Note: the PDK is modified. The flow below ran on ASAP7 with modified .lib files, in which the cells' delays, pin capacitances and power were randomly rescaled. The results are therefore not those of the original ASAP7. The other PDK files (.lef, .gds, wire RC) are unchanged.

**config.mk**
```make
export PLATFORM = asap7
export DESIGN_NAME = repeat_seq_ctrl
export DESIGN_NICKNAME = d
export VERILOG_FILES = /design/src/rtl/repeat_seq_ctrl_pkg.sv /design/src/rtl/repeat_seq_ctrl_tick.sv /design/src/rtl/repeat_seq_ctrl.sv
export SDC_FILE = /design/constraint.sdc
export NUM_CORES = 1
export LEC_CHECK = 0
export BC_NLDM_LIB_FILES = /design/modified/asap7sc7p5t_AO_RVT_FF_nldm_211120.lib /design/modified/asap7sc7p5t_INVBUF_RVT_FF_nldm_220122.lib /design/modified/asap7sc7p5t_OA_RVT_FF_nldm_211120.lib /design/modified/asap7sc7p5t_SIMPLE_RVT_FF_nldm_211120.lib /design/modified/asap7sc7p5t_SEQ_RVT_FF_nldm_220123.lib
export BUFFER_PORTS_ARGS = -buffer_cell BUFx2_ASAP7_75t_R
export CAP_MARGIN = 10
export CORE_ASPECT_RATIO = 1.5
export CORE_UTILIZATION = 28
export CORNER = BC
export CTS_BUF_LIST = BUFx2_ASAP7_75t_R BUFx4_ASAP7_75t_R BUFx8_ASAP7_75t_R
export DETAILED_ROUTE_END_ITERATION = 6
export GPL_TIMING_DRIVEN = 0
export PLACE_DENSITY_LB_ADDON = 0.2
export SLEW_MARGIN = 20
export SYNTH_ARGS = -nofsm -noshare
export SYNTH_HDL_FRONTEND = slang
export SYNTH_SLANG_ARGS = --single-unit
```
**constraint.sdc**
```tcl
# times in ps, capacitances in fF
create_clock -name clk -period 400 [get_ports clk]
set_input_delay 20 -clock clk [delete_from_list [all_inputs] [get_ports clk]]
set_output_delay 20 -clock clk [all_outputs]
set_load 5 [all_outputs]
```
**src/rtl/repeat_seq_ctrl_pkg.sv**
```systemverilog
// Shared types and power-up configuration for the repeat-N sequence controller.
//   state_t  : controller FSM encoding (IDLE, RUN, PAUSE)
//   DEF_*    : configuration loaded by reset (sequence 1..7, each held 3 cycles, wrapping)
package repeat_seq_pkg;

  typedef enum logic [1:0] {
    IDLE  = 2'd0,
    RUN   = 2'd1,
    PAUSE = 2'd2
  } state_t;

  localparam int   DEF_LO   = 1;
  localparam int   DEF_HI   = 7;
  localparam int   DEF_REP  = 3;
  localparam logic DEF_WRAP = 1'b1;

endpackage

```
**src/rtl/repeat_seq_ctrl_tick.sv**
```systemverilog
// repeat_tick: repeat counter for the value currently shown by the controller.
// rcnt runs 1..rep; 'last' flags the final cycle of the current value.
// Ports:
//   clk   in  1   clock
//   rst   in  1   synchronous active-high reset (rcnt=1)
//   clr   in  1   restart at the first cycle of a value (rcnt=1); wins over en
//   en    in  1   count one held cycle; wraps back to 1 after the last one
//   rep   in  RW  cycles each value is held (never 0 while running)
//   last  out 1   rcnt==rep
module repeat_tick #(
  parameter int RW = 2
) (
  input  logic          clk,
  input  logic          rst,
  input  logic          clr,
  input  logic          en,
  input  logic [RW-1:0] rep,
  output logic          last
);

  localparam logic [RW-1:0] ONE = RW'(1);

  logic [RW-1:0] rcnt_q;
  logic [RW-1:0] rcnt_d;

  assign last = (rcnt_q == rep);

  // rcnt is 1-based, so "cleared" means back at the first cycle of a value;
  // that way a fresh start needs no extra load path.
  always_comb begin
    rcnt_d = rcnt_q;
    if (clr) begin
      rcnt_d = ONE;
    end else if (en) begin
      rcnt_d = last ? ONE : rcnt_q + ONE;
    end
  end

  always_ff @(posedge clk) begin
    if (rst) begin
      rcnt_q <= ONE;
    end else begin
      rcnt_q <= rcnt_d;
    end
  end

endmodule

```
**src/rtl/repeat_seq_ctrl.sv**
```systemverilog
// repeat_seq_ctrl: controller for the stepped repeat-N counter. Each value in
// [lo..hi] is held for rep RUN cycles before advancing; one-shot or wrapping.
// Ports:
//   clk, rst          clock, synchronous active-high reset
//   cfg_valid/ready   config handshake; ready only in IDLE
//   cfg_lo/hi/rep/wrap config payload (checked: lo<=hi, rep!=0)
//   start, pause, stop sequencing controls (pause is a level)
//   count             current value (registered)
//   step              pulse on each cycle count takes a new value
//   busy              RUN or PAUSE
//   done              pulse when a one-shot sequence finishes
//   err               pulse for a rejected config
module repeat_seq_ctrl
  import repeat_seq_pkg::*;
#(
  parameter int W  = 3,
  parameter int RW = 2
) (
  input  logic          clk,
  input  logic          rst,
  input  logic          cfg_valid,
  output logic          cfg_ready,
  input  logic [W-1:0]  cfg_lo,
  input  logic [W-1:0]  cfg_hi,
  input  logic [RW-1:0] cfg_rep,
  input  logic          cfg_wrap,
  input  logic          start,
  input  logic          pause,
  input  logic          stop,
  output logic [W-1:0]  count,
  output logic          step,
  output logic          busy,
  output logic          done,
  output logic          err
);

  state_t        state_q, state_d;
  logic [W-1:0]  count_q, count_d;
  logic [W-1:0]  lo_q, lo_d;
  logic [W-1:0]  hi_q, hi_d;
  logic [RW-1:0] rep_q, rep_d;
  logic          wrap_q, wrap_d;
  logic          step_q, step_d;
  logic          done_q, done_d;
  logic          err_q, err_d;

  logic          tick_clr;
  logic          tick_en;
  logic          tick_last;
  logic          cfg_ok;

  repeat_tick #(
    .RW(RW)
  ) u_tick (
    .clk  (clk),
    .rst  (rst),
    .clr  (tick_clr),
    .en   (tick_en),
    .rep  (rep_q),
    .last (tick_last)
  );

  assign cfg_ready = (state_q == IDLE);
  assign busy      = (state_q == RUN) || (state_q == PAUSE);
  assign count     = count_q;
  assign step      = step_q;
  assign done      = done_q;
  assign err       = err_q;

  assign cfg_ok = (cfg_lo <= cfg_hi) && (cfg_rep != '0);

  always_comb begin
    state_d  = state_q;
    count_d  = count_q;
    lo_d     = lo_q;
    hi_d     = hi_q;
    rep_d    = rep_q;
    wrap_d   = wrap_q;
    step_d   = 1'b0;
    done_d   = 1'b0;
    err_d    = 1'b0;
    tick_clr = 1'b0;
    tick_en  = 1'b0;

    unique case (state_q)
      IDLE: begin
        // A config handshake takes the cycle; a simultaneous start is dropped.
        if (cfg_valid) begin
          if (cfg_ok) begin
            lo_d   = cfg_lo;
            hi_d   = cfg_hi;
            rep_d  = cfg_rep;
            wrap_d = cfg_wrap;
          end else begin
            err_d = 1'b1;
          end
        end else if (start) begin
          state_d  = RUN;
          count_d  = lo_q;
          tick_clr = 1'b1;
          step_d   = 1'b1;
        end
      end

      RUN: begin
        if (stop) begin
          state_d  = IDLE;
          count_d  = '0;
          tick_clr = 1'b1;
        end else if (pause) begin
          // The pausing cycle itself is not counted: rcnt holds.
          state_d = PAUSE;
        end else begin
          tick_en = 1'b1;
          if (tick_last) begin
            // Compare against hi rather than relying on overflow, so hi=2**W-1 is safe.
            if (count_q < hi_q) begin
              count_d = count_q + 1'b1;
              step_d  = 1'b1;
            end else if (wrap_q) begin
              count_d = lo_q;
              step_d  = 1'b1;
            end else begin
              state_d = IDLE;
              done_d  = 1'b1;
            end
          end
        end
      end

      PAUSE: begin
        if (stop) begin
          state_d  = IDLE;
          count_d  = '0;
          tick_clr = 1'b1;
        end else if (!pause) begin
          state_d = RUN;
        end
      end

      default: begin
        state_d = IDLE;
        count_d = '0;
      end
    endcase
  end

  always_ff @(posedge clk) begin
    if (rst) begin
      state_q <= IDLE;
      count_q <= '0;
      lo_q    <= W'(DEF_LO);
      hi_q    <= W'(DEF_HI);
      rep_q   <= RW'(DEF_REP);
      wrap_q  <= DEF_WRAP;
      step_q  <= 1'b0;
      done_q  <= 1'b0;
      err_q   <= 1'b0;
    end else begin
      state_q <= state_d;
      count_q <= count_d;
      lo_q    <= lo_d;
      hi_q    <= hi_d;
      rep_q   <= rep_d;
      wrap_q  <= wrap_d;
      step_q  <= step_d;
      done_q  <= done_d;
      err_q   <= err_d;
    end
  end

endmodule

```
**asap7_excerpts/config.mk**
```make
# From asap7/config.mk (excerpt)
# The design's config.mk overrides what is set with ?=.
export DONT_USE_CELLS          = *x1p*_ASAP7* *xp*_ASAP7*
export DONT_USE_CELLS          += SDF* ICG*
export MIN_ROUTING_LAYER       ?= M2
export MIN_CLK_ROUTING_LAYER   ?= M4
export MAX_ROUTING_LAYER       ?= M7
```
**asap7_excerpts/tech.lef**
```lef
# From asap7/lef/asap7_tech_1x_201209.lef (excerpt)
LAYER M1
  TYPE ROUTING ;
  DIRECTION VERTICAL ;
  PITCH 0.036 ;
  WIDTH 0.018 ;
END M1
LAYER M2
  TYPE ROUTING ;
  DIRECTION HORIZONTAL ;
  WIDTH 0.018 ;
  PITCH 0.045 0.036 ;
END M2
LAYER M3
  TYPE ROUTING ;
  DIRECTION VERTICAL ;
  PITCH 0.036 ;
  WIDTH 0.018 ;
END M3
LAYER M4
  TYPE ROUTING ;
  DIRECTION HORIZONTAL ;
  PITCH 0.048 ;
  WIDTH 0.024 ;
END M4
LAYER M5
  TYPE ROUTING ;
  DIRECTION VERTICAL ;
  PITCH 0.048 ;
  WIDTH 0.024 ;
END M5
LAYER M6
  TYPE ROUTING ;
  DIRECTION HORIZONTAL ;
  PITCH 0.064 ;
  WIDTH 0.032 ;
END M6
LAYER M7
  TYPE ROUTING ;
  DIRECTION VERTICAL ;
  PITCH 0.064 ;
  WIDTH 0.032 ;
  TYPE ROUTING ;
  DIRECTION VERTICAL ;
END M7
# From asap7/lef/asap7sc7p5t_28_R_1x_220121a.lef (excerpt)
SITE asap7sc7p5t
  CLASS CORE ;
  SIZE 0.054 BY 0.270 ;
END asap7sc7p5t
```
**asap7_excerpts/setRC.tcl**
```tcl
# From asap7/setRC.tcl (excerpt)
# Resistance in kohm and capacitance in fF, per um of wire. Final timing uses extracted values instead.
set_layer_rc -layer M2 -resistance 4.62311E-02 -capacitance 1.84542E-01
set_layer_rc -layer M3 -resistance 3.63251E-02 -capacitance 1.53955E-01
set_layer_rc -layer M4 -resistance 2.03083E-02 -capacitance 1.89434E-01
set_layer_rc -layer M5 -resistance 1.93005E-02 -capacitance 1.71593E-01
set_layer_rc -layer M6 -resistance 1.18619E-02 -capacitance 1.76146E-01
set_layer_rc -layer M7 -resistance 1.25311E-02 -capacitance 1.47030E-01
set_wire_rc -signal -resistance 3.23151E-02 -capacitance 1.73323E-01
set_wire_rc -clock -resistance 5.13971E-02 -capacitance 1.44549E-01
```
**asap7_excerpts/modified/cells.lib**
```liberty
/* modified .lib (not the original values) */
/* Excerpt of the modified library that the flow read. It holds, for a selection of cell families,
   the type with the most total area after synthesis (run 1). Some cells of the worst setup path
   after layout (run 1) are included. Some of that path's arcs have their delay table, with only the
   index points near the path's slews and loads. Of an arc's conditions, only those that set its
   delay on the path are kept. The other tables are samples, cut to their first index points. Units
   and nominal conditions, the same in each file, are given once. Other cells, attributes and tables
   are omitted. */
/* /design/modified/asap7sc7p5t_AO_RVT_FF_nldm_211120.lib (modified) */
library (asap7sc7p5t_AO_RVT_FF_nldm_211120) {
  delay_model : table_lookup;
  capacitive_load_unit (1,ff);
  leakage_power_unit : "1pW";
  time_unit : "1ps";
  voltage_unit : "1V";
  nom_voltage : 0.77;
  lu_table_template (delay_template_7x7_x1) {
    variable_1 : input_net_transition;
    variable_2 : total_output_net_capacitance;
  }
  cell (AO21x1_ASAP7_75t_R) {
    area : 0.08748;
    leakage_power () {
      value : 102.519;
    }
    pin (Y) {
      direction : output;
      function : "(A1 * A2) + (B)";
      max_capacitance : 46.08;
      timing () {
        related_pin : "B";
        timing_sense : positive_unate;
        timing_type : combinational;
        when : "(!A1 * A2)";
        cell_fall (delay_template_7x7_x1) {
          index_1 ("10, 20, 40");
          index_2 ("0.72, 1.44, 2.88");
          values ( \
            "20.7699, 23.5882, 28.4659", \
            "23.4642, 26.3105, 31.2176", \
            "27.6247, 30.5797, 35.5877" \
          );
        }
      }
    }
    pin (A1) {
      direction : input;
      capacitance : 0.576607;
    }
    pin (A2) {
      direction : input;
      capacitance : 0.589781;
    }
    pin (B) {
      direction : input;
      capacitance : 0.590051;
    }
  }
}
/* /design/modified/asap7sc7p5t_INVBUF_RVT_FF_nldm_220122.lib (modified) */
library (asap7sc7p5t_INVBUF_RVT_FF_nldm_211120) {
  lu_table_template (delay_template_7x7_x1) {
    variable_1 : input_net_transition;
    variable_2 : total_output_net_capacitance;
  }
  cell (BUFx6f_ASAP7_75t_R) {
    area : 0.1458;
    leakage_power () {
      value : 401.832;
    }
    pin (Y) {
      direction : output;
      function : "A";
      max_capacitance : 184.32;
      timing () {
        related_pin : "A";
        timing_sense : positive_unate;
        timing_type : combinational;
        cell_rise (delay_template_7x7_x1) {
          index_1 ("5, 10, 20");
          index_2 ("2.88, 5.76");
          values ( \
            "14.6453, 16.8706", \
            "16.7093, 18.9233", \
            "20.0304, 22.2701" \
          );
        }
      }
    }
    pin (A) {
      direction : input;
      capacitance : 1.49314;
    }
  }
  cell (INVx1_ASAP7_75t_R) {
    area : 0.04374;
    leakage_power () {
      value : 60.6661;
    }
    pin (Y) {
      direction : output;
      function : "!A";
      max_capacitance : 46.08;
      timing () {
        related_pin : "A";
        timing_sense : negative_unate;
        timing_type : combinational;
        cell_fall (delay_template_7x7_x1) {
          index_1 ("40, 80");
          index_2 ("2.88, 5.76");
          values ( \
            "24.1156, 35.1524", \
            "30.9871, 45.9587" \
          );
        }
      }
    }
    pin (A) {
      direction : input;
      capacitance : 0.806785;
    }
  }
}
/* /design/modified/asap7sc7p5t_OA_RVT_FF_nldm_211120.lib (modified) */
library (asap7sc7p5t_OA_RVT_FF_nldm_211120) {
  lu_table_template (delay_template_7x7_x1) {
    variable_1 : input_net_transition;
    variable_2 : total_output_net_capacitance;
  }
  power_lut_template (power_template_7x7_x1) {
    variable_1 : input_transition_time;
    variable_2 : total_output_net_capacitance;
  }
  cell (OA211x2_ASAP7_75t_R) {
    area : 0.11664;
    leakage_power () {
      value : 151.621;
    }
    pin (Y) {
      direction : output;
      function : "(A1 * B * C) + (A2 * B * C)";
      max_capacitance : 92.16;
      timing () {
        related_pin : "A1";
        timing_sense : positive_unate;
        timing_type : combinational;
        cell_fall (delay_template_7x7_x1) {
          index_1 ("10, 20");
          index_2 ("1.44, 2.88");
          values ( \
            "22.9144, 25.6561", \
            "25.0266, 27.7517" \
          );
        }
      }
      timing () {
        related_pin : "C";
        timing_sense : positive_unate;
        timing_type : combinational;
        when : "(A1 * A2 * B)";
        cell_fall (delay_template_7x7_x1) {
          index_1 ("20, 40");
          index_2 ("1.44, 2.88, 5.76");
          values ( \
            "31.3123, 34.1764, 38.6963", \
            "38.2651, 41.1312, 45.6381" \
          );
        }
      }
      internal_power () {
        related_pin : "C";
        when : "(!A1 * A2 * B)";
        rise_power (power_template_7x7_x1) {
          index_1 ("5, 10");
          index_2 ("1.44, 2.88, 5.76");
          values ( \
            "0.237034, 0.24323, 0.252767", \
            "0.234835, 0.240822, 0.250442" \
          );
        }
      }
    }
    pin (A1) {
      direction : input;
      capacitance : 0.660223;
    }
    pin (A2) {
      direction : input;
      capacitance : 0.695911;
    }
    pin (B) {
      direction : input;
      capacitance : 0.533161;
    }
    pin (C) {
      direction : input;
      capacitance : 0.545658;
    }
  }
}
/* /design/modified/asap7sc7p5t_SIMPLE_RVT_FF_nldm_211120.lib (modified) */
library (asap7sc7p5t_SIMPLE_RVT_FF_nldm_250407) {
  lu_table_template (delay_template_7x7) {
    variable_1 : input_net_transition;
    variable_2 : total_output_net_capacitance;
  }
  power_lut_template (power_template_7x7) {
    variable_1 : input_transition_time;
    variable_2 : total_output_net_capacitance;
  }
  cell (AND3x1_ASAP7_75t_R) {
    area : 0.08748;
    cell_leakage_power : 79.3132;
    leakage_power () {
      value : 79.3132;
    }
    pin (Y) {
      direction : output;
      function : "(A * B * C)";
      max_capacitance : 46.08;
      timing () {
        related_pin : "A";
        timing_sense : positive_unate;
        timing_type : combinational;
        cell_fall (delay_template_7x7) {
          index_1 ("20, 40, 80, 160");
          index_2 ("2.88, 5.76, 11.52");
          values ( \
            "17.6464, 23.6579, 35.5413", \
            "20.6881, 26.7414, 38.6605", \
            "24.7617, 30.825, 42.7792", \
            "30.2618, 36.4585, 48.3694" \
          );
        }
      }
    }
    pin (A) {
      direction : input;
      capacitance : 0.744787;
    }
    pin (B) {
      direction : input;
      capacitance : 0.69819;
    }
    pin (C) {
      direction : input;
      capacitance : 0.735775;
    }
  }
  cell (NAND2x1_ASAP7_75t_R) {
    area : 0.08748;
    cell_leakage_power : 151.887;
    leakage_power () {
      value : 151.887;
    }
    pin (Y) {
      direction : output;
      function : "(!A) + (!B)";
      max_capacitance : 46.08;
      timing () {
        related_pin : "A";
        timing_sense : negative_unate;
        timing_type : combinational;
        cell_rise (delay_template_7x7) {
          index_1 ("5, 10");
          index_2 ("0.72, 1.44, 2.88");
          values ( \
            "5.89375, 7.41547, 10.3735", \
            "7.13942, 8.67023, 11.6484" \
          );
        }
      }
      internal_power () {
        related_pin : "B";
        rise_power (power_template_7x7) {
          index_1 ("5, 10, 20");
          index_2 ("0.72, 1.44");
          values ( \
            "0.204604, 0.223698", \
            "0.186611, 0.203177", \
            "0.18025, 0.19016" \
          );
        }
      }
    }
    pin (A) {
      direction : input;
      capacitance : 1.08977;
    }
    pin (B) {
      direction : input;
      capacitance : 1.09136;
    }
  }
  cell (NOR2x1_ASAP7_75t_R) {
    area : 0.08748;
    cell_leakage_power : 93.5807;
    leakage_power () {
      value : 93.5807;
    }
    pin (Y) {
      direction : output;
      function : "(!A * !B)";
      max_capacitance : 46.08;
      timing () {
        related_pin : "A";
        timing_sense : negative_unate;
        timing_type : combinational;
        cell_rise (delay_template_7x7) {
          index_1 ("5, 10, 20");
          index_2 ("0.72, 1.44, 2.88");
          values ( \
            "7.07036, 9.03887, 12.889", \
            "8.34035, 10.3717, 14.2411", \
            "9.97651, 12.3984, 16.6979" \
          );
        }
      }
    }
    pin (A) {
      direction : input;
      capacitance : 1.30733;
    }
    pin (B) {
      direction : input;
      capacitance : 1.32503;
    }
  }
  cell (OR2x2_ASAP7_75t_R) {
    area : 0.08748;
    cell_leakage_power : 224.278;
    leakage_power () {
      value : 224.278;
    }
    pin (Y) {
      direction : output;
      function : "(A) + (B)";
      max_capacitance : 92.16;
    }
    pin (A) {
      direction : input;
      capacitance : 0.665978;
    }
    pin (B) {
      direction : input;
      capacitance : 0.663569;
    }
  }
  cell (OR3x2_ASAP7_75t_R) {
    area : 0.10206;
    pin (Y) {
      direction : output;
      function : "(A) + (B) + (C)";
      max_capacitance : 92.16;
      timing () {
        related_pin : "B";
        timing_sense : positive_unate;
        timing_type : combinational;
        cell_fall (delay_template_7x7) {
          index_1 ("5, 10");
          index_2 ("1.44, 2.88, 5.76");
          values ( \
            "29.3998, 32.9968, 38.7981", \
            "30.7069, 34.2988, 40.1066" \
          );
        }
      }
    }
    pin (A) {
      direction : input;
      capacitance : 0.759302;
    }
    pin (B) {
      direction : input;
      capacitance : 0.711235;
    }
    pin (C) {
      direction : input;
      capacitance : 0.746353;
    }
  }
  cell (XNOR2x2_ASAP7_75t_R) {
    area : 0.16038;
    cell_leakage_power : 194.5;
    leakage_power () {
      value : 194.5;
    }
    pin (Y) {
      direction : output;
      function : "(A * B) + (!A * !B)";
      max_capacitance : 92.16;
      timing () {
        related_pin : "A";
        timing_sense : non_unate;
        timing_type : combinational;
        cell_rise (delay_template_7x7) {
          index_1 ("5, 10, 20");
          index_2 ("1.44, 2.88, 5.76");
          values ( \
            "17.625, 19.5523, 23.0125", \
            "18.6071, 20.539, 23.9957", \
            "20.326, 22.2554, 25.721" \
          );
        }
      }
    }
    pin (A) {
      direction : input;
      capacitance : 0.909082;
    }
    pin (B) {
      direction : input;
      capacitance : 0.852046;
    }
  }
}
/* /design/modified/asap7sc7p5t_SEQ_RVT_FF_nldm_220123.lib (modified) */
library (asap7sc7p5t_SEQ_RVT_FF_nldm_220123) {
  lu_table_template (delay_template_7x7) {
    variable_1 : input_net_transition;
    variable_2 : total_output_net_capacitance;
  }
  power_lut_template (passive_power_template_7x1) {
    variable_1 : input_transition_time;
  }
  cell (DFFHQNx1_ASAP7_75t_R) {
    area : 0.2916;
    leakage_power () {
      value : 357.154;
    }
    pin (QN) {
      direction : output;
      function : "IQN";
      max_capacitance : 46.08;
      timing () {
        related_pin : "CLK";
        timing_sense : non_unate;
        timing_type : rising_edge;
        cell_rise (delay_template_7x7) {
          index_1 ("20, 40, 80");
          index_2 ("2.88, 5.76, 11.52");
          values ( \
            "58.3384, 69.736, 89.6823", \
            "62.9759, 74.3721, 94.3181", \
            "69.0069, 80.4049, 100.338" \
          );
        }
      }
    }
    pin (CLK) {
      direction : input;
      capacitance : 0.448929;
      internal_power () {
        when : "(!D * !QN)";
        fall_power (passive_power_template_7x1) {
          index_1 ("5, 10, 20");
          values ( \
            "0.635046, 0.62992, 0.625358" \
          );
        }
      }
    }
    pin (D) {
      direction : input;
      capacitance : 0.534361;
    }
    ff (IQN,IQNN) {
      clocked_on : "CLK";
      next_state : "!D";
    }
  }
}
```
Results with the modified .lib:
# Word level (Yosys, flattened, before mapping)
# Cells that the tools add are included.
op_classes:
  n_addsub: 2
  n_lt_le_gt_ge: 2
  n_eq_ne: 13
  muxes: 35
  bitwise: 4
  reduce_logical: 11
ops:
  columns: ["operator", "count"]
  rows:
  - ["3-bit two-way mux", 8]
  - ["2-bit two-way mux", 10]
  - ["1-bit two-way mux", 13]
  - ["6-bit AND reduction", 2]
  - ["3-bit one-hot mux with 3 select lines", 1]
  - ["4-bit by 3-bit inequality test with 1-bit output, second input constant", 2]
  - ["4-bit inequality test, second input constant", 2]
  - ["3-bit inequality test, second input constant", 2]
  - ["2-bit one-hot mux with 3 select lines", 1]
  - ["6-bit OR reduction", 1]
  - ["2-bit inequality test, second input constant", 2]
  - ["1-bit inverter", 4]
  - ["1-bit one-hot mux with 2 select lines", 2]
  - ["2-bit OR reduction", 2]
  - ["3-bit by 1-bit adder with 3-bit output, second input constant", 1]
  - ["3-bit <= comparator", 1]
  - ["3-bit < comparator", 1]
  - ["3-bit by 2-bit inequality test with 1-bit output, second input constant", 1]
  - ["3-bit AND reduction", 1]
  - ["3-bit OR reduction", 1]
  - ["2-bit by 1-bit adder with 2-bit output, second input constant", 1]
  - ["2-bit by 1-bit equality test with 1-bit output, second input constant", 1]
  - ["2-bit equality test", 1]
  - ["2-bit equality test, second input constant", 1]
  - ["other kinds (5)", 5]
totals:
  reg_bits: 19
  inputBits: 15
  output_inout_bits: 8
  wordCells: 77

# Longest topological paths before layout
# Gate-level depths: netlist (run 1).
logic_depth:
  ltp_word: 6
  ltp_mapped: 8
  ltp_nobuf: 6

# By module
# From an unflattened synthesis (run 1), not the netlist that was laid out.
hier_totals:
  hier_cells: 137
  area_unflattened_um2: 17.234
modules_own_cells:
  columns: ["module", "instances", "cells_per_inst", "area_per_inst_um2"]
  rows:
  - ["repeat_seq_ctrl", 1, 120, 15.178]
  - ["repeat_tick", 1, 17, 2.056]

# Worst setup path before layout (run 1)
# Ideal clock, no wire load.
synth_path:
  kind: "flip-flop to flip-flop"
  start: "register count_q[1] (netlist: count[1])"
  end: "register count_q[1] (netlist: count[1])"
  setup_ps: 12.6
  t_arrival_ps: 226.7
  required_time_ps: 387.4
  path_slack_ps: 160.7
  path_stages_with_launch: 7
  n_path_buf: 0
  synth_period_minus_slack_ps: 239.3
  cell_sequence: "DFFHQNx1 INVx2 AO22x1 OA211x2 OR3x2 AO21x1 OA211x2"
synth_via:
  elab_chain_cells: 6
  word_cells_on_any_way: 9
  cone_classes: "add/sub: 1; order compare: 1; eq/ne: 1; mux: 5; reduce/logical: 1"
synth_rtl:
  columns: ["element", "line", "rtl"]
  rows:
  - ["start: declaration", "repeat_seq_ctrl.sv:38", "logic [W-1:0] count_q, count_d;"]
  - ["start signal: assignment", "repeat_seq_ctrl.sv:161", "count_q <= count_d;"]
  - ["3-bit by 1-bit adder with 3-bit output or 3-bit < comparator (tied branches)", "repeat_seq_ctrl.sv:118, repeat_seq_ctrl.sv:117", null]
  - ["3-bit two-way mux", "repeat_seq_ctrl.sv:117", "if (count_q < hi_q) begin"]
  - ["3-bit two-way mux", "repeat_seq_ctrl.sv:115", "if (tick_last) begin"]
  - ["3-bit two-way mux", "repeat_seq_ctrl.sv:110", "end else if (pause) begin"]
  - ["3-bit two-way mux", "repeat_seq_ctrl.sv:106", "if (stop) begin"]
  - ["3-bit one-hot mux with 3 select lines", "repeat_seq_ctrl.sv:85", "unique case (state_q)"]
# Parallel ways exist; a longest one is shown, timed or not. The select of a mux whose other input is x is not followed.
# A chain may end at the register's enable or synchronous reset.

# Worst setup path in the final report (run 1)
layout_path:
  start: "register state_q[0]"
  end: "register count_q[0] (netlist: count[0])"
layout_via:
  elab_chain_cells: 3
  word_cells_on_any_way: 11
  cone_classes: "eq/ne: 8; mux: 1; reduce/logical: 2"
layout_rtl:
  columns: ["element", "line", "rtl"]
  rows:
  - ["start: declaration", "repeat_seq_ctrl.sv:37", "state_t state_q, state_d;"]
  - ["start signal: assignment", "repeat_seq_ctrl.sv:160", "state_q <= state_d;"]
  - ["2-bit by 1-bit equality test with 1-bit output, or another cell as far along", "repeat_seq_ctrl.sv:85", null]
  - ["4-bit by 3-bit inequality test with 1-bit output (no line), or another cell as far along", null, null]
  - ["6-bit AND reduction (no line)", null, null]
# Parallel ways exist; a longest one is shown, timed or not.

# The excerpt's cells in the synthesized netlist (run 1)
synth_cells_by_type:
  columns: ["cell_type", "count", "area_um2"]
  rows:
  - ["DFFHQNx1", 19, 5.540]
  - ["NAND2x1", 14, 1.225]
  - ["OA211x2", 7, 0.816]
  - ["XNOR2x2", 4, 0.642]
  - ["AO21x1", 7, 0.612]
  - ["NOR2x1", 7, 0.612]
  - ["OR2x2", 7, 0.612]
  - ["INVx1", 13, 0.569]
  - ["AND3x1", 6, 0.525]
  - ["BUFx6f", 2, 0.292]
  - ["OR3x2", 1, 0.102]
  - ["other types (20)", 41, 4.724]
  - ["all cells", 128, 16.271]

# Cell delays on the worst setup path of the routed design (run 1)
# Loads are pin plus wire capacitance. Wire resistance can move a delay away from a plain table lookup.
layout_path_start:
  kind: "flip-flop to flip-flop"
  launch_clk_at_ps: 43.0
layout_path_arcs:
  columns: ["cell_type", "arc", "edge_in_out", "wire_delay_in_ps", "in_slew_ps", "fanout", "load_cap_fF", "arc_delay_ps"]
  rows:
  - ["DFFHQNx1", "CLK->QN", "rise->rise", 0.0, 27.4, 7, 6.97, 75.3]
  - ["INVx1", "A->Y", "rise->fall", 0.8, 63.0, 5, 4.66, 36.0]
  - ["AND3x1", "A->Y", "fall->fall", 0.6, 49.8, 4, 4.17, 24.2]
  - ["OA211x2", "C->Y", "fall->fall", 0.4, 21.6, 1, 0.93, 30.9]
  - ["OR3x2", "B->Y", "fall->fall", 0.1, 9.6, 6, 5.58, 39.4]
  - ["AO21x1", "B->Y", "fall->fall", 0.5, 26.1, 1, 0.91, 25.5]
  - ["OA211x2", "A1->Y", "fall->fall", 0.1, 11.6, 1, 0.63, 21.7]
layout_capture:
  t_arrival_ps: 298.4
  required_time_ps: 445.2
  path_slack_ps: 146.8

Results with the modified .lib:
==> impl_metrics.prom, run 1 <==
# TYPE chip_impl_metric gauge
chip_impl_metric{name="largest_net_degree_at_the_start_of_global_routing",unit=""} 11
chip_impl_metric{name="route.layer.m2.wl",unit="microns"} 111
chip_impl_info{name="critPathTopFamily",value="compound AO/OA/AOI/OAI gates"} 1
chip_impl_info{name="regToRegEndpoint",value="count[0]$_SDFFE_PP0P_"} 1
chip_impl_metric{name="timing.critical_path.buf_inv",unit=""} 1
chip_impl_metric{name="dpl_worst_slack",unit="ps"} 144
chip_impl_metric{name="max_cap_viol_count",unit=""} 0
chip_impl_metric{name="seq_area_frac_synth",unit="%"} 34.1
chip_impl_metric{name="layout_setup_ws",unit="ps"} 147
chip_impl_info{name="worst_r2r_startpoint",value="state_q[0]$_SDFFE_PP0P_"} 1
chip_impl_metric{name="relSlewSlack",unit="%"} 78.5
chip_impl_metric{name="total_leakage_power",unit="uW"} 0.0226
chip_impl_info{name="slowest_stage",value="DFFHQNx1"} 1
chip_impl_metric{name="drt_pass1_iterations",unit=""} 2
chip_impl_metric{name="clock_path_buffers",unit=""} 2
chip_impl_metric{name="post_synth.cell_area_avg",unit="sq um"} 0.127
chip_impl_info{name="worst_setup_path_end_kind",value="flop"} 1
chip_impl_metric{name="final_nets",unit=""} 173
chip_impl_metric{name="synth_async_sr_flop_share",unit="%"} 0
chip_impl_info{name="post_synth_main_area_contributors",value="DFFHQNx1, NAND2x1, OA211x2, XNOR2x2, AO21x1"} 1
chip_impl_metric{name="final_setup_violation_count",unit=""} 0
chip_impl_metric{name="chipHeight",unit="microns"} 11.3
chip_impl_metric{name="syn_inst",unit=""} 128
chip_impl_info{name="synth_common_cells",value="DFFHQNx1, NAND2x1, INVx1"} 1
chip_impl_metric{name="synth_top_area_share",unit="%"} 34.1
chip_impl_metric{name="dr.first_iter.drc_count",unit=""} 22
chip_impl_metric{name="cts.repair.resized",unit=""} 0
chip_impl_info{name="hold_path.class",value="in2reg"} 1
chip_impl_info{name="tritoncts",value="done"} 1
chip_impl_info{name="crit_path_cell_trace",value="INVx1 > AND3x1 > OA211x2 > OR3x2 > AO21x1 > OA211x2"} 1
chip_impl_metric{name="cts_made_buffers",unit=""} 3
chip_impl_metric{name="achievable-frequency",unit="GHz"} 3.95
chip_impl_metric{name="reg2regPathDepth",unit=""} 6
chip_impl_metric{name="min_path_cells",unit=""} 2
chip_impl_metric{name="worstPathArrival",unit="ps"} 298
chip_impl_metric{name="total_power",unit="uW"} 154
chip_impl_info{name="grt_setup_unrepaired",value="false"} 1
chip_impl_metric{name="die_w",unit="microns"} 8.22
chip_impl_metric{name="detailroute.wirelength.m3",unit="microns"} 163
chip_impl_metric{name="synth.lib_cells_used.distinct",unit=""} 31
chip_impl_metric{name="synthToLayoutAreaGrowth",unit="%"} 25.2
chip_impl_metric{name="antenna_left",unit=""} 0
chip_impl_metric{name="io-pin-count",unit=""} 23
chip_impl_info{name="synth_top_flop_cell",value="DFFHQNx1"} 1
chip_impl_metric{name="first_pass_grt_wire_length",unit="microns"} 511
chip_impl_metric{name="timing.critical_path.slowest_cell_delay",unit="ps"} 75
chip_impl_metric{name="wl",unit="microns"} 309
chip_impl_metric{name="initial_core_util",unit="%"} 28.8
chip_impl_info{name="min_delay_worst_endpoint",value="wrap_q$_SDFFE_PP1P_"} 1
chip_impl_metric{name="ant_diodes",unit=""} 0
chip_impl_metric{name="period_share",unit="%"} 63.3
chip_impl_metric{name="drt-vias-per-instance",unit=""} 5.20
chip_impl_metric{name="power_per_cell_area",unit="nW/um^2"} 7580
chip_impl_metric{name="worst-slew-pin-transition",unit="ps"} 68.7
chip_impl_metric{name="vdd_ir_drop_max",unit="mV"} 0.912
chip_impl_metric{name="layout-drive-gt1-share",unit="%"} 49.0
chip_impl_metric{name="core",unit="sq um"} 56.5
chip_impl_metric{name="count_of_state_elements_after_synthesis",unit=""} 19
chip_impl_metric{name="rows",unit=""} 34
chip_impl_metric{name="wl_per_cell",unit="microns"} 1.37
chip_impl_metric{name="dr_total_vias",unit=""} 1171
chip_impl_metric{name="port_buffers",unit=""} 21
chip_impl_metric{name="number_of_hold_slack_violations_in_the_final_timing_report",unit=""} 0
chip_impl_metric{name="cts-htree-levels",unit=""} 1
chip_impl_metric{name="crit_path_max_fanout",unit=""} 7
chip_impl_metric{name="cts.reportedPaths.clkPinSlew",unit="ps"} 27
chip_impl_metric{name="globalplace.congestion",unit=""} 0.492
chip_impl_metric{name="first_global_vias",unit=""} 1224
chip_impl_metric{name="postSynthNetCount",unit=""} 143
chip_impl_info{name="largest_area_contributor_in_the_netlist",value="DFFHQNx1"} 1
chip_impl_metric{name="global_route.usage.total",unit="%"} 4.37
chip_impl_metric{name="drc_errors",unit=""} 0
chip_impl_info{name="critPathLaunchType",value="flop"} 1
chip_impl_info{name="criticalPathCategory",value="reg2reg"} 1
chip_impl_metric{name="dieArea",unit="sq um"} 93.2
chip_impl_metric{name="finalClockSkew",unit="ps"} 3.65
chip_impl_info{name="hold_start",value="rst"} 1
chip_impl_metric{name="insertion_delay",unit="ps"} 44
chip_impl_metric{name="r2r_setup_slack",unit="ps"} 147
chip_impl_info{name="result_of_the_run",value="finished clean"} 1
chip_impl_metric{name="final.setup.tns",unit="ps"} 0
chip_impl_metric{name="post_synth_instance_area",unit="sq um"} 16.3
chip_impl_metric{name="route.m4.wl",unit="microns"} 19
chip_impl_metric{name="required",unit="ps"} 445
chip_impl_metric{name="yosysWarningCount",unit=""} 1
chip_impl_info{name="synthMostInstantiatedCell",value="DFFHQNx1"} 1
chip_impl_info{name="root_buffer",value="BUFx2"} 1
chip_impl_info{name="critPathMostFrequentCell",value="OA211x2"} 1
chip_impl_metric{name="fin_crit",unit="ps"} 253
chip_impl_metric{name="detailedPlacementHpwl",unit="microns"} 254
chip_impl_metric{name="clock-sinks",unit=""} 19
chip_impl_metric{name="final_slew_viol_count",unit=""} 0
chip_impl_metric{name="grt_overflow_total",unit=""} 0
-- cell families (layout without fill, tap and decap cells) --
group | Yosys count | after routing | synth area share [%]
simple gates | 48 | 48 | 27.2
compound gates | 33 | 33 | 22.8
buf+inv | 21 | 50 | 9.05
flops | 19 | 19 | 34.1
xor+xnor | 7 | 7 | 6.90
-- state kept, by name, indices dropped and copies added (netlist names) --
register / cells
count: 3
hi_q: 3
lo_q: 3
rep_q: 2
state_q: 2
u_tick.rcnt_q: 2
done: 1
err: 1
step: 1
wrap_q: 1
-- per-layer routing --
layer | vias to the layer above | GRT usage [%] | part of all wire (%)
M1 | 491 | - | -
M4 | 14 | 1.25 | 6.1
M2 | 620 | 7.92 | 36
M6 | 0 | 0 | 0
M7 | - | 0 | 0
M3 | 46 | 9.95 | 53
M5 | 0 | 2.06 | 4.9
-- worst reg2reg max path, delay by kind of cell (launching register included) --
family / cells / stage delay (ps)
buffers and inverters: 1 / 37
flip-flops: 1 / 75
AND/OR/NAND/NOR: 2 / 64
AO/OA/AOI/OAI: 3 / 79
-- placed cells by master (no fill, tap or decap), types with 3 or more instances in the layout --
| cell type | instances |
|---|---|
| AND3x1 | 6 |
| OR2x2 | 7 |
| AO21x2 | 6 |
| DFFHQNx1 | 19 |
| INVx2 | 3 |
| INVx1 | 13 |
| OR3x1 | 4 |
| NOR2x1 | 7 |
| XNOR2x2 | 4 |
| AO21x1 | 7 |
| OA211x2 | 7 |
| BUFx2 | 30 |
| OA21x2 | 5 |
| NAND2x1 | 14 |
| XOR2x2 | 3 |
-- power breakdown --
part | switching (uW) | total [uW] | internal [uW]
Combinational | 25.3 | 48.3 | 23.0
Sequential | 5.62 | 73.3 | 67.6
Clock | 20.7 | 32.9 | 12.3
-- what timing repair did --
item                       CTS  global route
setup endpoints to repair    0             0
hold buffers                 4             0
hold endpoints to repair     4             0
setup buffers                0             0
-- how the worst max path moves through the flow --
| stage | slack, ps | depth (start not counted) | endpoint | startpoint |
|---|---|---|---|---|
| after floorplan | 161 | 6 | count[1]$_SDFFE_PP0P_ | count[1]$_SDFFE_PP0P_ |
| after global placement | 146 | 6 | count[0]$_SDFFE_PP0P_ | state_q[0]$_SDFFE_PP0P_ |
| after detailed placement | 144 | 6 | count[0]$_SDFFE_PP0P_ | state_q[0]$_SDFFE_PP0P_ |
| after CTS | 149 | 6 | count[0]$_SDFFE_PP0P_ | state_q[0]$_SDFFE_PP0P_ |
| after global routing | 141 | 6 | count[0]$_SDFFE_PP0P_ | state_q[0]$_SDFFE_PP0P_ |
| final | 147 | 6 | count[0]$_SDFFE_PP0P_ | state_q[0]$_SDFFE_PP0P_ |
-- final cells by class --
type / instances / area, sq um
plain buffers: 4 / 0.627
clock buffers: 4 / 0.292
fillers: 301 / 36.1
inverters: 17 / 0.846
multi-input cells: 88 / 9.26
flip-flops and latches: 19 / 5.54
well taps: 68 / 1.98
repair buffers: 25 / 1.82
-- metrics by stage --
step	cells	instance area, sq um	hold WS (ps)	utilization [%]
after floorplan	128	16.3	17.2	-
after global placement	217	19.8	39.5	35.0
after detailed placement	217	19.8	39.7	35.0
after CTS	225	20.4	4.72	36.0
after global routing	225	20.4	4.66	36.0
final	225	20.4	5.74	36.0
Note: power is estimated with default switching activity, not from simulation.
==> inputs of run 2 (changes only) <==
--- a/config.mk
+++ b/config.mk
@@ -5,6 +5,7 @@
 export SDC_FILE = /design/constraint.sdc
 export NUM_CORES = 1
 export LEC_CHECK = 0
+export ABC_AREA = 1
 export BC_NLDM_LIB_FILES = /design/modified/asap7sc7p5t_AO_RVT_FF_nldm_211120.lib /design/modified/asap7sc7p5t_INVBUF_RVT_FF_nldm_220122.lib /design/modified/asap7sc7p5t_OA_RVT_FF_nldm_211120.lib /design/modified/asap7sc7p5t_SIMPLE_RVT_FF_nldm_211120.lib /design/modified/asap7sc7p5t_SEQ_RVT_FF_nldm_220123.lib
 export BUFFER_PORTS_ARGS = -buffer_cell BUFx2_ASAP7_75t_R
 export CAP_MARGIN = 10
==> constraint.sdc (replaced) <==
# times in ps, capacitances in fF
create_clock -name clk -period 257 [get_ports clk]
set_input_delay 12.85 -clock clk [delete_from_list [all_inputs] [get_ports clk]]
set_output_delay 12.85 -clock clk [all_outputs]
set_load 5 [all_outputs]
Results with the modified .lib:
==> run 2 against run 1 <==
  * Die area is 12% higher
  * Global-route usage is 0.44 points lower
  * Design area increased by 20%
  * Total power up 81%
  * Via count rose by 8.1%
  * Routed wire length fell by 0.65%
  * Core utilization grew 1.9 points
  * Register-to-register slack got worse by 100 ps
  * Worst setup slack worse by 100 ps
  * Sequential power grew 58%
  * Synthesized cell count increased by 23%
  * Combinational power grew 140%
  * Critical path type unchanged
==> impl_metrics.prom, run 2 <==
# TYPE chip_impl_metric gauge
chip_impl_info{name="critPathLaunchType",value="flop"} 1
chip_impl_metric{name="timing.critical_path.slowest_cell_delay",unit="ps"} 71
chip_impl_metric{name="detailedPlacementHpwl",unit="microns"} 248
chip_impl_metric{name="achievable-frequency",unit="GHz"} 4.73
chip_impl_metric{name="final_nets",unit=""} 223
chip_impl_metric{name="power_per_cell_area",unit="nW/um^2"} 11400
chip_impl_metric{name="largest_net_degree_at_the_start_of_global_routing",unit=""} 12
chip_impl_metric{name="pwr-share-clk",unit="%"} 18.0
chip_impl_metric{name="antenna_left",unit=""} 0
chip_impl_info{name="crit_path_cell_trace",value="INVx3 > NAND2x2 > NOR2x2 > AOI211x1 > NAND2x2 > NOR2x1 > NOR2x2"} 1
chip_impl_info{name="synth_top_flop_cell",value="DFFHQNx1"} 1
chip_impl_metric{name="synthToLayoutAreaGrowth",unit="%"} 30.6
chip_impl_metric{name="internal_power",unit="uW"} 167
chip_impl_metric{name="total_power",unit="uW"} 280
chip_impl_metric{name="relSlewSlack",unit="%"} 78.5
chip_impl_metric{name="comb_power_share",unit="%"} 40.6
chip_impl_metric{name="timing.critical_path.buf_inv",unit=""} 1
chip_impl_metric{name="vdd_ir_drop_max",unit="mV"} 1.85
chip_impl_metric{name="worstPathArrival",unit="ps"} 247
chip_impl_metric{name="synth_top_area_share",unit="%"} 29.6
chip_impl_metric{name="drc_errors",unit=""} 0
chip_impl_metric{name="io-pin-count",unit=""} 23
chip_impl_info{name="post_synth_main_area_contributors",value="DFFHQNx1, NAND2x1, NAND3x1, INVx1, AND2x2"} 1
chip_impl_metric{name="drt_pass1_iterations",unit=""} 2
chip_impl_info{name="result_of_the_run",value="finished clean"} 1
chip_impl_metric{name="final_slew_viol_count",unit=""} 0
chip_impl_metric{name="synth.lib_cells_used.distinct",unit=""} 25
chip_impl_info{name="worst_setup_path_end_kind",value="flop"} 1
chip_impl_metric{name="port_buffers",unit=""} 22
chip_impl_metric{name="max_cap_viol_count",unit=""} 0
chip_impl_info{name="criticalPathCategory",value="reg2reg"} 1
chip_impl_metric{name="cts-htree-levels",unit=""} 1
chip_impl_metric{name="wl_per_cell",unit="microns"} 1.10
chip_impl_metric{name="crit_path_max_fanout",unit=""} 10
chip_impl_info{name="largest_area_contributor_in_the_netlist",value="DFFHQNx1"} 1
chip_impl_info{name="hold_path.class",value="in2reg"} 1
chip_impl_metric{name="final.setup.tns",unit="ps"} 0
chip_impl_info{name="synthMostInstantiatedCell",value="NAND2x1"} 1
chip_impl_info{name="slowest_stage",value="DFFHQNx1"} 1
chip_impl_metric{name="finalClockSkew",unit="ps"} 3.23
chip_impl_metric{name="total_leakage_power",unit="uW"} 0.0273
chip_impl_metric{name="number_of_hold_slack_violations_in_the_final_timing_report",unit=""} 0
chip_impl_metric{name="post-cts-setup-buffer-count",unit=""} 0
chip_impl_metric{name="post_synth.cell_area_avg",unit="sq um"} 0.119
chip_impl_metric{name="globalplace.congestion",unit=""} 0.536
chip_impl_metric{name="dieArea",unit="sq um"} 104
chip_impl_metric{name="clock-sinks",unit=""} 19
chip_impl_metric{name="worst-slew-pin-transition",unit="ps"} 68.9
chip_impl_metric{name="period_share",unit="%"} 82.2
chip_impl_metric{name="die_w",unit="microns"} 8.68
chip_impl_metric{name="initial_core_util",unit="%"} 29.0
chip_impl_metric{name="ant_diodes",unit=""} 0
chip_impl_metric{name="cts.reportedPaths.clkPinSlew",unit="ps"} 30
chip_impl_metric{name="core",unit="sq um"} 64.6
chip_impl_metric{name="yosysWarningCount",unit=""} 1
chip_impl_metric{name="postSynthNetCount",unit=""} 172
chip_impl_metric{name="first_global_vias",unit=""} 1310
chip_impl_metric{name="drt-vias-per-instance",unit=""} 4.54
chip_impl_metric{name="switching_power_as_a_share_of_total_power",unit="%"} 40.3
chip_impl_info{name="grt_setup_unrepaired",value="false"} 1
chip_impl_info{name="root_buffer",value="BUFx2"} 1
chip_impl_info{name="layout.cells.most_common",value="BUFx2"} 1
chip_impl_metric{name="grt_overflow_total",unit=""} 0
chip_impl_metric{name="syn_inst",unit=""} 157
chip_impl_metric{name="first_pass_grt_wire_length",unit="microns"} 534
chip_impl_metric{name="seq_power_share",unit="%"} 41.4
chip_impl_metric{name="global_route.usage.total",unit="%"} 3.94
chip_impl_metric{name="clock_path_buffers",unit=""} 2
chip_impl_info{name="critPathTopFamily",value="simple AND/OR/NAND/NOR gates"} 1
chip_impl_metric{name="dr.first_iter.drc_count",unit=""} 6
chip_impl_metric{name="seq_area_frac_synth",unit="%"} 29.6
chip_impl_metric{name="final_setup_violation_count",unit=""} 0
chip_impl_metric{name="cts.repair.resized",unit=""} 0
chip_impl_metric{name="fin_crit",unit="ps"} 211
chip_impl_metric{name="cts_made_buffers",unit=""} 3
chip_impl_metric{name="rows",unit=""} 36
chip_impl_metric{name="power_switching",unit="uW"} 113
chip_impl_metric{name="insertion_delay",unit="ps"} 45
chip_impl_metric{name="dr_total_vias",unit=""} 1266
chip_impl_metric{name="required",unit="ps"} 293
chip_impl_metric{name="chipHeight",unit="microns"} 12.0
chip_impl_metric{name="wl",unit="microns"} 307
chip_impl_info{name="synth_common_cells",value="NAND2x1, INVx1, DFFHQNx1"} 1
chip_impl_metric{name="count_of_state_elements_after_synthesis",unit=""} 19
chip_impl_metric{name="synth_async_sr_flop_share",unit="%"} 0
chip_impl_metric{name="fin_worst_hold_slack",unit="ps"} 8.41
chip_impl_metric{name="cts_hold_repair.buffers",unit=""} 24
chip_impl_info{name="tritoncts",value="done"} 1
chip_impl_info{name="final_cell_mix",value="BUFx2, NAND2x1, INVx1, DFFHQNx1, NAND3x1"} 1
chip_impl_metric{name="post_synth_instance_area",unit="sq um"} 18.7
chip_impl_metric{name="layout-drive-gt1-share",unit="%"} 39.6
run 2: changes by cell type in the layout (fill, tap and decap cells not counted), moves of 3 or more:
| cell | before | now |
|---|---|---|
| NAND3x1 | 0 | 14 |
| BUFx2 | 30 | 50 |
| NAND2x1 | 14 | 43 |
| AND2x2 | 2 | 8 |
| NOR2x2 | 0 | 4 |
| OR2x2 | 7 | 0 |
| OA211x2 | 7 | 1 |
| NAND2x2 | 0 | 3 |
| AO21x2 | 6 | 0 |
| OR3x1 | 4 | 0 |
| INVx1 | 13 | 24 |
| AO21x1 | 7 | 1 |
| OAI21x1 | 0 | 4 |
run 2: worst min-delay path: cells and delay by family:
kind | cells | cell delay, ps
and+or+nand+nor | 2 | 11
buffers and inverters | 3 | 47
run 2: stage by stage:
| stage | instance area [sq um] | setup WS (ps) | utilization (%) | cells |
|---|---|---|---|---|
| finish | 24.5 | 45.7 | 37.9 | 279 |
| global route | 24.5 | 35.0 | 37.9 | 279 |
| CTS | 24.5 | 43.7 | 37.9 | 279 |
| detailed placement | 22.4 | 44.5 | 34.8 | 251 |
| global placement | 22.4 | 44.2 | 34.8 | 251 |
| floorplan | 18.7 | 52.6 | - | 157 |
run 2: power groups by stage:
stage | clock network (uW) | logic (uW) | registers (uW)
6_report | 50.4 | 114 | 116
3_5_place_dp | 0 | 107 | 120
2_1_floorplan | 0 | 89.4 | 119
5_1_grt | 55.3 | 120 | 117
3_3_place_gp | 0 | 107 | 120
4_1_cts | 52.7 | 115 | 116
run 2: final timing paths:
kind	startpoint	depth (start not counted)	slack (ps)	endpoint
worst max-delay path	state_q[0]$_SDFFE_PP0P_	7	46	count[0]$_SDFFE_PP0P_
worst max register to register	state_q[0]$_SDFFE_PP0P_	7	46	count[0]$_SDFFE_PP0P_
worst min-delay path	cfg_wrap	5	8	wrap_q$_SDFFE_PP1P_
worst min register to register	wrap_q$_SDFFE_PP1P_	1	56	done$_SDFF_PP0_
run 2: kinds of logic (layout without fill, tap and decap cells):
| kind of cell | Yosys count | count (layout) | synth area share, % |
|---|---|---|---|
| AND/OR/NAND/NOR | 88 | 88 | 48.9 |
| flip-flops | 19 | 19 | 29.6 |
| buffers and inverters | 31 | 81 | 8.33 |
| AO/OA/AOI/OAI | 14 | 14 | 8.87 |
| XOR/XNOR | 5 | 5 | 4.28 |
run 2: per-layer routing:
layer  vias to the layer above  GRT usage [%]  wire [microns]
M1                         582              -               -
M2                         640           7.46             121
M3                          36           8.56             157
M4                           8           1.21              18
M5                           0           1.86              10
M6                           0              0               0
M7                           -              0               0
run 2: layout make-up:
class	count	area (sq um)
Timing Repair Buffer	46	3.35
Clock inverter	1	0.0583
Buffer	3	0.248
Tap cell	72	2.10
Fill cell	365	40.1
Inverter	28	1.31
Multi-Input combinational cell	107	11.6
Clock buffer	3	0.219
Sequential cell	19	5.54
==> inputs of run 3 (changes only) <==
==> constraint.sdc (replaced) <==
# times in ps, capacitances in fF
create_clock -name clk -period 185 [get_ports clk]
set_input_delay 9.25 -clock clk [delete_from_list [all_inputs] [get_ports clk]]
set_output_delay 9.25 -clock clk [all_outputs]
set_load 5 [all_outputs]
Results with the modified .lib:
==> run 3 against run 2 <==
  * The flow now finishes with violations (setup timing)
  * Register-to-register slack worse by 56 ps
  * Hold slack got worse by 6.4 ps
  * Non-clock buffer count rose by 12
  * Combinational power rose by 65%
  * Via count up 7.1%
  * Total power increased by 51%
  * Clock power is 46% higher
  * Critical path depth rose by 1
  * Clock skew increased by 0.24 ps
  * Worst setup slack worse by 56 ps
  * Largest cell class unchanged
  * Largest power group is now combinational cells
==> impl_metrics.prom, run 3 (synthesis gave the netlist of run 2 again) <==
# TYPE chip_impl_metric gauge
chip_impl_metric{name="final-instance-count-excl-fill",unit=""} 291
chip_impl_info{name="result_of_the_run",value="finished, violations left"} 1
chip_impl_metric{name="wl",unit="microns"} 329
chip_impl_metric{name="relSlewSlack",unit="%"} 79.6
chip_impl_metric{name="globalplace.congestion",unit=""} 0.529
chip_impl_metric{name="io-pin-count",unit=""} 23
chip_impl_metric{name="period_share",unit="%"} 105
chip_impl_metric{name="number_of_hold_slack_violations_in_the_final_timing_report",unit=""} 0
chip_impl_metric{name="achievable-frequency",unit="GHz"} 5.13
chip_impl_metric{name="die_w",unit="microns"} 8.68
chip_impl_metric{name="max_cap_viol_count",unit=""} 0
chip_impl_metric{name="crit_path_max_fanout",unit=""} 6
chip_impl_info{name="violations",value="setup timing"} 1
chip_impl_metric{name="route.layer.m2.wl",unit="microns"} 123
chip_impl_metric{name="dr.first_iter.drc_count",unit=""} 21
chip_impl_metric{name="detailedPlacementHpwl",unit="microns"} 252
chip_impl_metric{name="port_buffers",unit=""} 22
chip_impl_metric{name="drt_pass1_iterations",unit=""} 2
chip_impl_metric{name="power_per_cell_area",unit="nW/um^2"} 15800
chip_impl_metric{name="cts_made_buffers",unit=""} 3
chip_impl_metric{name="required",unit="ps"} 221
chip_impl_metric{name="clock-sinks",unit=""} 19
chip_impl_info{name="root_buffer",value="BUFx2"} 1
chip_impl_metric{name="clock_path_buffers",unit=""} 2
chip_impl_metric{name="drt-vias-per-instance",unit=""} 4.66
chip_impl_info{name="worst_setup_path_end_kind",value="flop"} 1
chip_impl_metric{name="grt_overflow_total",unit=""} 0
chip_impl_metric{name="final_slew_viol_count",unit=""} 0
chip_impl_metric{name="worst-slew-pin-transition",unit="ps"} 65.1
chip_impl_metric{name="first_pass_grt_wire_length",unit="microns"} 556
chip_impl_metric{name="worstPathArrival",unit="ps"} 231
chip_impl_metric{name="final_nets",unit=""} 235
chip_impl_metric{name="core",unit="sq um"} 64.6
chip_impl_metric{name="finalClockSkew",unit="ps"} 3.47
chip_impl_metric{name="reg2regPathDepth",unit=""} 8
chip_impl_info{name="final_cell_mix",value="BUFx2, NAND2x1, INVx1, DFFHQNx1, NAND3x1"} 1
chip_impl_metric{name="vdd_ir_drop_max",unit="mV"} 2.99
chip_impl_metric{name="antenna_left",unit=""} 0
chip_impl_metric{name="largest_net_degree_at_the_start_of_global_routing",unit=""} 11
chip_impl_metric{name="first_global_vias",unit=""} 1350
chip_impl_metric{name="detailroute.wirelength.m3",unit="microns"} 182
chip_impl_metric{name="synthToLayoutAreaGrowth",unit="%"} 43.3
chip_impl_info{name="grt_setup_unrepaired",value="true"} 1
chip_impl_metric{name="dr_total_vias",unit=""} 1356
chip_impl_info{name="layout.cells.most_common",value="BUFx2"} 1
chip_impl_info{name="critPathLaunchType",value="flop"} 1
chip_impl_info{name="tritoncts",value="done"} 1
chip_impl_metric{name="r2r_setup_slack",unit="ps"} -10
chip_impl_metric{name="rows",unit=""} 36
chip_impl_metric{name="route.m4.wl",unit="microns"} 11
chip_impl_metric{name="cts.reportedPaths.clkPinSlew",unit="ps"} 29
chip_impl_metric{name="chipHeight",unit="microns"} 12.0
chip_impl_metric{name="dp.cells",unit=""} 251
chip_impl_metric{name="fin_crit",unit="ps"} 195
chip_impl_metric{name="layout-drive-gt1-share",unit="%"} 50.2
chip_impl_info{name="min_delay_worst_endpoint",value="step$_SDFF_PP0_"} 1
chip_impl_info{name="hold_path.class",value="in2reg"} 1
chip_impl_metric{name="min_path_cells",unit=""} 4
chip_impl_metric{name="wl_per_cell",unit="microns"} 1.13
chip_impl_info{name="criticalPathCategory",value="reg2reg"} 1
chip_impl_metric{name="dpl_worst_slack",unit="ps"} -25.3
chip_impl_metric{name="n_fill_cell",unit=""} 343
chip_impl_metric{name="drc_errors",unit=""} 0
chip_impl_info{name="hold_start",value="start"} 1
chip_impl_metric{name="fin_worst_hold_slack",unit="ps"} 2.04
chip_impl_metric{name="finish.utilization",unit="%"} 41.6
chip_impl_info{name="regToRegEndpoint",value="count[0]$_SDFFE_PP0P_"} 1
chip_impl_metric{name="initial_core_util",unit="%"} 29.0
chip_impl_info{name="worst_r2r_startpoint",value="state_q[0]$_SDFFE_PP0P_"} 1
chip_impl_metric{name="final_setup_violation_count",unit=""} 5
chip_impl_metric{name="dieArea",unit="sq um"} 104
chip_impl_metric{name="multi_input_area",unit="sq um"} 12.5
chip_impl_metric{name="combined_flip_flop_and_latch_cell_area",unit="sq um"} 5.58
chip_impl_metric{name="insertion_delay",unit="ps"} 45
chip_impl_metric{name="total_leakage_power",unit="uW"} 0.0317
chip_impl_metric{name="global_route.usage.total",unit="%"} 4.09
chip_impl_metric{name="layout_setup_ws",unit="ps"} -9.95
chip_impl_metric{name="cts-htree-levels",unit=""} 1
chip_impl_metric{name="ant_diodes",unit=""} 0
run 3: cell count changes in the layout (fill, tap and decap cells not counted), moves of 2 or more:
cell      change
BUFx2         -2
NAND3x2       +2
AND3x1        -3
AND3x4        +2
INVx2         +2
NAND3x1       -2
INVx1         -3
BUFx6f        +5
DFFHQNx1      -3
NOR2x1        -4
DFFHQNx2      +3
BUFx3         +9
NOR2x2        +4
run 3: how the worst max path moves through the flow:
stage / cells past startpoint / slack, ps / start / end
3_5_place_dp: 7 / -25 / state_q[0]$_SDFFE_PP0P_ / count[1]$_SDFFE_PP0P_
3_3_place_gp: 7 / -26 / state_q[0]$_SDFFE_PP0P_ / count[1]$_SDFFE_PP0P_
6_report: 8 / -10 / state_q[0]$_SDFFE_PP0P_ / count[0]$_SDFFE_PP0P_
2_1_floorplan: 7 / -13 / state_q[0]$_SDFFE_PP0P_ / count[0]$_SDFFE_PP0P_
4_1_cts: 8 / -11 / state_q[0]$_SDFFE_PP0P_ / count[1]$_SDFFE_PP0P_
5_1_grt: 8 / -18 / state_q[0]$_SDFFE_PP0P_ / count[1]$_SDFFE_PP0P_
run 3: cell type report:
type / instances / share of cell area, %
multi-input combinational: 107 / 46.6
sequential: 19 / 20.8
timing repair buffer: 58 / 17.5
inverter: 28 / 5.05
buffer: 3 / 1.14
tap: 72 / 7.82
clock buffer: 4 / 1.09
run 3: through the flow:
step	total power (uW)	cell area (sq um)	setup TNS, ps
after floorplan	296	19.1	-38.6
after global placement	322	22.8	-79.1
after detailed placement	321	22.8	-75.9
after CTS	414	25.8	-70.7
after global routing	439	26.8	-78.7
final	423	26.8	-36.1
run 3: what timing repair did:
| item | 4_1_cts | 5_1_grt |
|---|---|---|
| setup buffers | 5 | 6 |
| endpoints found under the hold margin | 16 | 0 |
| endpoints found under the setup margin | 5 | 18 |
| pin swaps | 5 | 3 |
| gates resized for setup | 9 | 12 |
| hold buffers | 23 | 0 |
| cloned | 1 | 1 |
run 3: power breakdown:
part | internal, uW | switching (uW) | leakage [uW]
clock | 26.5 | 47.3 | 0.000268
sequential | 150 | 10.9 | 0.00703
combinational | 78.0 | 110 | 0.0244
total | 254 | 169 | 0.0317
run 3: per-layer routing:
metal / vias to the layer above / GRT usage [%]
M5: 2 / 1.74
M6: 0 / 0
M3: 31 / 9.29
M7: - / 0
M2: 704 / 7.62
M1: 605 / -
M4: 14 / 1.05
run 3: worst max-delay path: stages, from the launching register on:
cell	delay, ps
DFFHQNx2	68
BUFx6f	26
AND2x4	14
OA21x2	14
AOI211x1	20
NAND2x2	16
NAND2x1	11
NAND2x1	8
NOR2x2	7
